`src/rtl/stream_demux_pkg.sv`:
```
// stream_demux_pkg: shared types and helpers for the stream demultiplexer.
//   state_t    : packet-tracking FSM states (IDLE = no packet open, PKT = open)
//   clog2_min1 : ceil(log2(n)) with a floor of 1, used to size the select field
package stream_demux_pkg;

  typedef enum logic {
    IDLE = 1'b0,
    PKT  = 1'b1
  } state_t;

  function automatic int unsigned clog2_min1(input int unsigned n);
    int unsigned w;
    w = 1;
    for (int unsigned i = 1; i < 32; i++) begin
      if ((32'd1 << i) < n) w = i + 1;
    end
    return w;
  endfunction

endpackage

```
`src/rtl/stream_reg.sv`:
```
// stream_reg: one-entry valid/ready pipeline register.
//   clk, rst_n        : clock, asynchronous active-low reset
//   i_valid, i_data   : upstream beat
//   o_ready           : upstream may transfer (register empty or draining now)
//   o_valid, o_data   : registered beat towards the consumer
//   i_ready           : consumer accepts the registered beat
// A full register that drains can take a new beat in the same cycle.
module stream_reg #(
  parameter int unsigned PW = 8
) (
  input  logic          clk,
  input  logic          rst_n,
  input  logic          i_valid,
  input  logic [PW-1:0] i_data,
  output logic          o_ready,
  output logic          o_valid,
  output logic [PW-1:0] o_data,
  input  logic          i_ready
);

  logic          r_valid;
  logic [PW-1:0] r_data;
  logic          w_ready;

  assign w_ready = ~r_valid | i_ready;
  assign o_ready = w_ready;
  assign o_valid = r_valid;
  assign o_data  = r_data;

  always_ff @(posedge clk or negedge rst_n) begin
    if (!rst_n) begin
      r_valid <= 1'b0;
      r_data  <= '0;
    end else if (i_valid && w_ready) begin
      r_valid <= 1'b1;
      r_data  <= i_data;
    end else if (i_ready) begin
      r_valid <= 1'b0;
    end
  end

endmodule

```
`src/rtl/stream_demux.sv`:
```
// stream_demux: 1-to-N_OUT valid/ready stream demultiplexer with one register stage.
//   clk, rst_n         : clock, asynchronous active-low reset
//   in_data/in_sel/in_last/in_valid/in_ready : shared input stream; in_sel is
//                        sampled on the first beat of each packet only
//   out_data           : N_OUT copies of the registered payload, channel k at [k*W +: W]
//   out_last/out_valid : per-channel flags, at most one channel active
//   out_ready          : per-channel consumer ready; only the addressed bit matters
//   busy               : a packet is open
//   err_sel            : sticky, a packet started with in_sel >= N_OUT
module stream_demux
  import stream_demux_pkg::*;
#(
  parameter  int unsigned N_OUT = 2,
  parameter  int unsigned W     = 8,
  localparam int unsigned SEL_W = clog2_min1(N_OUT)
) (
  input  logic               clk,
  input  logic               rst_n,
  input  logic [W-1:0]       in_data,
  input  logic [SEL_W-1:0]   in_sel,
  input  logic               in_last,
  input  logic               in_valid,
  output logic               in_ready,
  output logic [N_OUT*W-1:0] out_data,
  output logic [N_OUT-1:0]   out_last,
  output logic [N_OUT-1:0]   out_valid,
  input  logic [N_OUT-1:0]   out_ready,
  output logic               busy,
  output logic               err_sel
);

  localparam int unsigned PW = W + 1 + SEL_W;

  state_t           r_state;
  state_t           w_state_next;
  logic [SEL_W-1:0] r_cur_dest;
  logic             r_drop;
  logic             r_err;

  logic             w_acc;
  logic             w_bad_sel;
  logic             w_drop_beat;
  logic             w_load;
  logic             w_s_ready;
  logic             w_m_ready;
  logic             w_reg_valid;
  logic             w_reg_last;
  logic [SEL_W-1:0] w_dest;
  logic [SEL_W-1:0] w_reg_dest;
  logic [W-1:0]     w_reg_data;
  logic [PW-1:0]    w_pay_in;
  logic [PW-1:0]    w_pay_out;

  assign w_bad_sel   = (32'(in_sel) >= N_OUT);
  assign w_dest      = (r_state == IDLE) ? in_sel : r_cur_dest;
  assign w_drop_beat = (r_state == IDLE) ? w_bad_sel : r_drop;
  assign w_acc       = in_valid & w_s_ready;
  // Dropped beats still handshake upstream; they just never enter the register.
  assign w_load      = in_valid & ~w_drop_beat;
  assign w_pay_in    = {in_data, in_last, w_dest};

  assign {w_reg_data, w_reg_last, w_reg_dest} = w_pay_out;

  stream_reg #(.PW(PW)) u_reg (
    .clk     (clk),
    .rst_n   (rst_n),
    .i_valid (w_load),
    .i_data  (w_pay_in),
    .o_ready (w_s_ready),
    .o_valid (w_reg_valid),
    .o_data  (w_pay_out),
    .i_ready (w_m_ready)
  );

  always_comb begin
    w_state_next = r_state;
    case (r_state)
      IDLE:    if (w_acc && !in_last) w_state_next = PKT;
      PKT:     if (w_acc && in_last)  w_state_next = IDLE;
      default: w_state_next = IDLE;
    endcase
  end

  always_ff @(posedge clk or negedge rst_n) begin
    if (!rst_n) begin
      r_state    <= IDLE;
      r_cur_dest <= '0;
      r_drop     <= 1'b0;
      r_err      <= 1'b0;
    end else begin
      r_state <= w_state_next;
      if (w_acc && (r_state == IDLE)) begin
        r_cur_dest <= in_sel;
        r_drop     <= w_bad_sel & ~in_last;
        if (w_bad_sel) r_err <= 1'b1;
      end else if (w_acc && in_last) begin
        r_drop <= 1'b0;
      end
    end
  end

  always_comb begin
    w_m_ready = 1'b0;
    out_valid = '0;
    out_last  = '0;
    for (int unsigned k = 0; k < N_OUT; k++) begin
      if (32'(w_reg_dest) == k) begin
        out_valid[k] = w_reg_valid;
        out_last[k]  = w_reg_valid & w_reg_last;
        w_m_ready    = out_ready[k];
      end
    end
  end

  assign out_data = {N_OUT{w_reg_data}};
  assign in_ready = w_s_ready;
  assign busy     = (r_state == PKT);
  assign err_sel  = r_err;

endmodule
```
`config.mk`:
```
export PLATFORM = ihp-sg13g2
export DESIGN_NAME = stream_demux
export DESIGN_NICKNAME = d
export VERILOG_FILES = /design/src/rtl/stream_demux_pkg.sv /design/src/rtl/stream_reg.sv /design/src/rtl/stream_demux.sv
export SDC_FILE = /design/constraint.sdc
export NUM_CORES = 1
export LEC_CHECK = 0
export BUFFER_PORTS_ARGS = -buffer_cell sg13g2_buf_4
export CAP_MARGIN = 25
export CORE_AREA = 20 20 83 86
export CTS_CLUSTER_DIAMETER = 80
export DETAILED_ROUTE_END_ITERATION = 7
export DIE_AREA = 0 0 103 106
export SYNTH_ARGS = -nofsm -noshare
export SYNTH_HDL_FRONTEND = slang
export SYNTH_HIERARCHICAL = 1
export SYNTH_SLANG_ARGS = --single-unit
export TNS_END_PERCENT = 1
```
`constraint.sdc`:
```
create_clock -name clk -period 2.1 [get_ports clk]
set_input_delay 0.105 -clock clk [delete_from_list [all_inputs] [get_ports clk]]
set_output_delay 0.105 -clock clk [all_outputs]
set_load 0.02 [all_outputs]
```
==> qor.txt, run 1 <==
status -> complete, no violations
Post-Syn Area per Cell -> 22.3 um2
nets@finish -> 97
most common cell in the netlist -> dfrbpq_1
layout cell share with drive strength beyond 1 -> 51.9%
Antenna Violating Nets Remaining -> 0
Worst-path clk slew -> 0.07 ns
LEAKAGE -> 153 nW
part of the cycle the worst path needs -> 56.3%
GRT overflow -> 0
CP Class -> flip-flop to flip-flop
final setup violation count -> 0
vias in the first global route -> 479
Core Util, Final -> 41.6%
dpl ws -> 0.916 ns
Initial Util -> 28.9%
worst path bufs/invs -> 1
Worst-Skew Late Latency -> 0.17 ns
predominant post-synthesis flop cell -> dfrbpq_1
CTS max path bufs -> 2
Hold Path Class -> input pin to flip-flop
Yosys warnings -> 4
hpwl dp -> 2.03 mm
clock sink total -> 13
placed cells -> 77
Pins Over Slew Limit -> 0
Die Y -> 106 um
Worst Max-Slew Pin Slew -> 0.226 ns
multi-input logic area -> 357 um2
initial antenna violation count -> 0
Worst setup SP type -> flip-flop
critical path's largest stage delay -> 0.25 ns
synth cell count leaders -> dfrbpq_1 (13), mux2_1 (12), buf_1 (9)
vias -> 396
peak supply drop -> 1480 uV
core region area -> 3770 um2
hold depth -> 2
largest net degree at the start of global routing -> 9
Post-CTS Resized -> 0
sequential share of the synthesized area -> 58.4%
setup ws final -> 0.917 ns
Die Wd -> 103 um
Netlist cell types -> 17
cell mode on critical path -> mux2_1
Post-Syn Instances -> 49
number of buffers created by CTS -> 3
Vias per Instance -> 4.89
leading area contributor after synthesis -> dfrbpq_1
required time of the critical path -> 2.16 ns
Clock Skew -> 0.00152 ns
DRC -> 0
Port Buffer Count -> 36
worst reg2reg path depth -> 5
Final min period -> 1.18 ns
Setup TNS Final -> 0 ns
Crit-path slowest cell -> dfrbpq_1
synthesized area -> 1090 um2
Max-Cap Viols -> 0
net count after synthesis -> 64
Final Hold Viols -> 0
WL per Instance -> 28.6 um
Crit. End Element -> flip-flop
CP arrival -> 1.24 ns
CTS Hold Bufs -> 0
routability cong. -> 0.543
main area contributors after synthesis -> dfrbpq_1 (58%), mux2_1 (20%), buf_1 (6.0%)
RSZ-0062 raised after global routing -> false
GRT Overall Usage -> 3.26%
FP Rows -> 16
WL final -> 2.32 mm
Critical Path Stages -> 5
worst flop-to-flop path startpoint -> u_reg/o_data[0]
register cell area after layout -> 637 um2
Tap Count -> 0
crit-path cells -> mux2_1 > nand2b_2 > nand2_2 > buf_1 > mux2_1
FMAX -> 846 MHz
Setup Buffers After CTS -> 0
Ports -> 38
HP Start -> in_valid
CP Max Fanout -> 8
Die Area -> 10900 um2
clk root buf -> buf_2
first-pass GRT wire length -> 3.59 mm
non-filler cells in the finished layout -> 81
TritonCTS clock tree -> built
ANT cells -> 0
initial DRC count -> 26
Layout fillers -> 220
Pre-Repair DR Iteration Count -> 3
relative slew slack -> 91.0%
htree depth -> 1
Hold Path End -> u_reg/o_valid
max-fanout violation count -> 0
Area growth syn-to-layout -> 44.1%
kind of cell adding the most delay to the critical path -> multiplexers
R2R Setup Slk -> 0.92 ns
Cell Pwr Density -> 578 nW/um2
RR Endpoint -> u_reg/o_data[9]
area share of the largest cell type after synthesis -> 58.4%
FF+latch count, synth -> 13
per-stage QoR:
stage          power [W]  hold WS [ns]  area (um2)
6_report        0.000909         0.116        1570
3_5_place_dp    0.000850         0.294        1540
3_3_place_gp    0.000845         0.292        1540
5_1_grt         0.000957         0.105        1570
4_1_cts         0.000923         0.108        1570
2_1_floorplan   0.000671         0.202        1090
placed cells by master (no fill, tap or decap):
cell type	Yosys	layout
and2_1	1	1
buf_2	0	3
nand3b_1	1	1
nand3_1	1	1
a21oi_1	1	1
mux2_2	1	1
nand2b_1	1	1
dfrbpq_1	13	13
nor2b_1	2	2
buf_4	0	36
nand2b_2	1	1
and3_1	1	1
nor2_1	1	1
buf_1	9	2
mux2_1	12	12
nand2_1	1	1
tielo	1	1
inv_1	0	1
nand2_2	1	1
registers in the layout (all words and copies together) (netlist names):
signal	cells
busy	1
r_cur_dest	1
u_reg/o_data	10
u_reg/o_valid	1
worst register-to-register path: stages, from the launching register on:
cell and delay, ns:
dfrbpq_1 0.25, mux2_1 0.18, nand2b_2 0.15, nand2_2 0.08, buf_1 0.21, mux2_1 0.21
power breakdown:
part           switching (W)  internal [W]
Sequential         0.0000440      0.000435
Combinational       0.000148      0.000206
Clock              0.0000457     0.0000301
final cells by class:
cell class	count	share of cell area, %
flip-flops and latches	13	40.5
repair buffers	38	34.2
multi-input cells	25	22.7
clock buffers	3	1.73
tie cells	1	0.462
clock inverters	1	0.346
routing by layer:
metal   up-vias  track usage, %  part of all wire, %  wire length (um)
Metal5        -               0                    0                 0
Metal1      229               -                    -                 -
Metal3        0            4.58                   41               947
Metal2      167            9.15                   59              1370
Metal4        0               0                    0                 0
worst max path at each step:
stage	startpoint	to	slack [ns]
floorplan	u_reg/o_data[0]	u_reg/o_data[2]	1.12
global placement	u_reg/o_data[0]	u_reg/o_data[6]	0.96
detailed placement	u_reg/o_data[0]	u_reg/o_data[7]	0.92
CTS	u_reg/o_data[0]	u_reg/o_data[9]	0.90
global route	u_reg/o_data[0]	u_reg/o_data[2]	0.80
finish	u_reg/o_data[0]	u_reg/o_data[9]	0.92
logic make-up (layout without fill, tap and decap cells):
| logic type | count (synthesis) | in the layout | synth area share (%) |
|---|---|---|---|
| compound gates | 1 | 1 | 0.832 |
| mux | 13 | 13 | 21.8 |
| buf+inv | 10 | 42 | 8.15 |
| other cells | 1 | 1 | 0.666 |
| simple gates | 11 | 11 | 10.1 |
| flops | 13 | 13 | 58.4 |
Power figures use the tool's default switching activity.
==> run 2, diff against run 1 <==
==> constraint.sdc (replaced) <==
create_clock -name clk -period 1 [get_ports clk]
set_input_delay 0.05 -clock clk [delete_from_list [all_inputs] [get_ports clk]]
set_output_delay 0.05 -clock clk [all_outputs]
set_load 0.02 [all_outputs]
==> qor.txt, run 2 (synthesis gave the netlist of run 1 again) <==
CTS max path bufs -> 2 (unchanged)
worst flop-to-flop path startpoint -> u_reg/o_data[0]
setup ws final -> 0.0741 ns (-0.843 ns)
Die Wd -> 103 um (unchanged)
CP Class -> flip-flop to flip-flop
LEAKAGE -> 150 nW (-1.8%)
hpwl dp -> 2.08 mm (+2.7%)
Ports -> 38 (unchanged)
Power Total -> 0.00195 W (+110%)
RSZ-0062 raised after global routing -> false
multi-input logic area -> 357 um2 (unchanged)
initial antenna violation count -> 0 (unchanged)
most frequent cells in the layout -> buf_4 (36), mux2_1 (12), dfrbpq_1 (12)
Layout fillers -> 227 (+3.2%)
peak supply drop -> 7090 uV (+380%)
Hold Path Class -> input pin to flip-flop
clk root buf -> buf_2
WL per Instance -> 28.9 um (+0.92%)
Worst-path clk slew -> 0.07 ns (about the same)
Pre-Repair DR Iteration Count -> 3 (unchanged)
Max-Cap Viols -> 0 (unchanged)
CP arrival -> 0.98 ns (-0.26 ns)
first-pass GRT wire length -> 3.73 mm (+3.8%)
FMAX -> 1080 MHz (+28%)
register cell area after layout -> 639 um2 (+0.28%)
dpl ws -> 0.0831 ns (-0.833 ns)
Worst-Skew Late Latency -> 0.17 ns (about the same)
Final Hold Viols -> 0 (unchanged)
status -> complete, no violations
FP Rows -> 16 (unchanged)
Die Y -> 106 um (unchanged)
CTS Hold Bufs -> 0 (unchanged)
nets@finish -> 99 (+2.1%)
Worst Max-Slew Pin Slew -> 0.235 ns (+0.00873 ns)
Final min period -> 0.926 ns (-0.257 ns)
largest net degree at the start of global routing -> 9 (unchanged)
vias in the first global route -> 494 (+3.1%)
GRT overflow -> 0 (unchanged)
core region area -> 3770 um2 (unchanged)
required time of the critical path -> 1.06 ns (-1.10 ns)
final setup violation count -> 0 (unchanged)
Setup TNS Final -> 0 ns (unchanged)
Pins Over Slew Limit -> 0 (unchanged)
max reg flops -> 10 (unchanged)
Vias per Instance -> 5.00 (+2.3%)
RR Endpoint -> u_reg/o_data[9]
vias -> 415 (+4.8%)
WL final -> 2.40 mm (+3.4%)
ANT cells -> 0 (unchanged)
end point of the critical path -> u_reg/o_data[9]
Die Area -> 10900 um2 (unchanged)
Setup Buffers After CTS -> 0 (unchanged)
Antenna Violating Nets Remaining -> 0 (unchanged)
htree depth -> 1 (unchanged)
relative slew slack -> 90.6% (-0.35 points)
Clock Skew -> 0.00466 ns (+0.00314 ns)
DRC -> 0 (unchanged)
Cell Pwr Density -> 1210 nW/um2 (+110%)
layout cell share with drive strength beyond 1 -> 53.0% (+1.2 points)
Area growth syn-to-layout -> 47.1%
Post-CTS Resized -> 0 (unchanged)
initial DRC count -> 29 (+12%)
most common cell after layout, fill and taps aside -> buf_4
Initial Util -> 28.9% (unchanged)
Worst setup SP type -> flip-flop
Port Buffer Count -> 36 (unchanged)
Tap Count -> 0 (unchanged)
worst reg2reg path depth -> 5 (unchanged)
TritonCTS clock tree -> built
clock sink total -> 13 (unchanged)
GRT Overall Usage -> 3.28% (+0.029 points)
Crit. End Element -> flip-flop
crit path launch -> u_reg/o_data[0]
hold depth -> 2 (unchanged)
part of the cycle the worst path needs -> 92.6% (+36 points)
routability cong. -> 0.543 (+0.13%)
CP Max Fanout -> 7 (-1)
number of buffers created by CTS -> 3 (unchanged)
R2R Setup Slk -> 0.07 ns (-0.84 ns)
max-fanout violation count -> 0 (unchanged)
[run 2: cell count changes in the layout (fill, tap and decap cells not counted), sizes merged]
cell,previous run,this run
buf,41,43
[run 2: layer usage]
| metal | track usage [%] | up-vias | wire length (um) |
|---|---|---|---|
| Metal1 | - | 233 | - |
| Metal3 | 4.74 | 2 | 1010 |
| Metal4 | 0 | 0 | 5 |
| Metal5 | 0 | - | 0 |
| Metal2 | 9.06 | 180 | 1380 |
[run 2: area by class of cell]
class	count	share of cell area, %
sequential	13	39.8
tie	1	0.452
clock buffer	3	1.70
timing repair buffer	40	35.4
multi-input combinational	25	22.3
clock inverter	1	0.339
[run 2: worst min-delay path by stage]
stage | startpoint | endpoint | slack [ns]
3_3_place_gp | in_valid | u_reg/o_valid | 0.23
5_1_grt | in_valid | u_reg/o_valid | 0.03
4_1_cts | in_valid | u_reg/o_valid | 0.04
2_1_floorplan | rst_n | busy | 0.15
6_report | in_valid | u_reg/o_valid | 0.05
3_5_place_dp | in_valid | u_reg/o_valid | 0.23
[run 2: critical path, cell delays in order, from the launching register on]
cell      delay, ns
dfrbpq_2       0.21
mux2_1         0.15
nand2b_2       0.11
nand2_2        0.08
buf_8          0.10
mux2_1         0.16
[run 2: where the power goes]
group / internal [W] / switching, W
registers: 0.000916 / 0.0000833
logic: 0.000453 / 0.000334
clock network: 0.0000632 / 0.0000986
[run 2: through the flow]
stage | cell area [um2] | std cells | utilization [%] | hold WS, ns
global route | 1600 | 83 | 42.5 | 0.0287
CTS | 1600 | 83 | 42.5 | 0.0408
detailed placement | 1570 | 79 | 41.6 | 0.231
finish | 1600 | 83 | 42.5 | 0.0480
global placement | 1570 | 79 | 41.6 | 0.233
floorplan | 1090 | 49 | - | 0.147
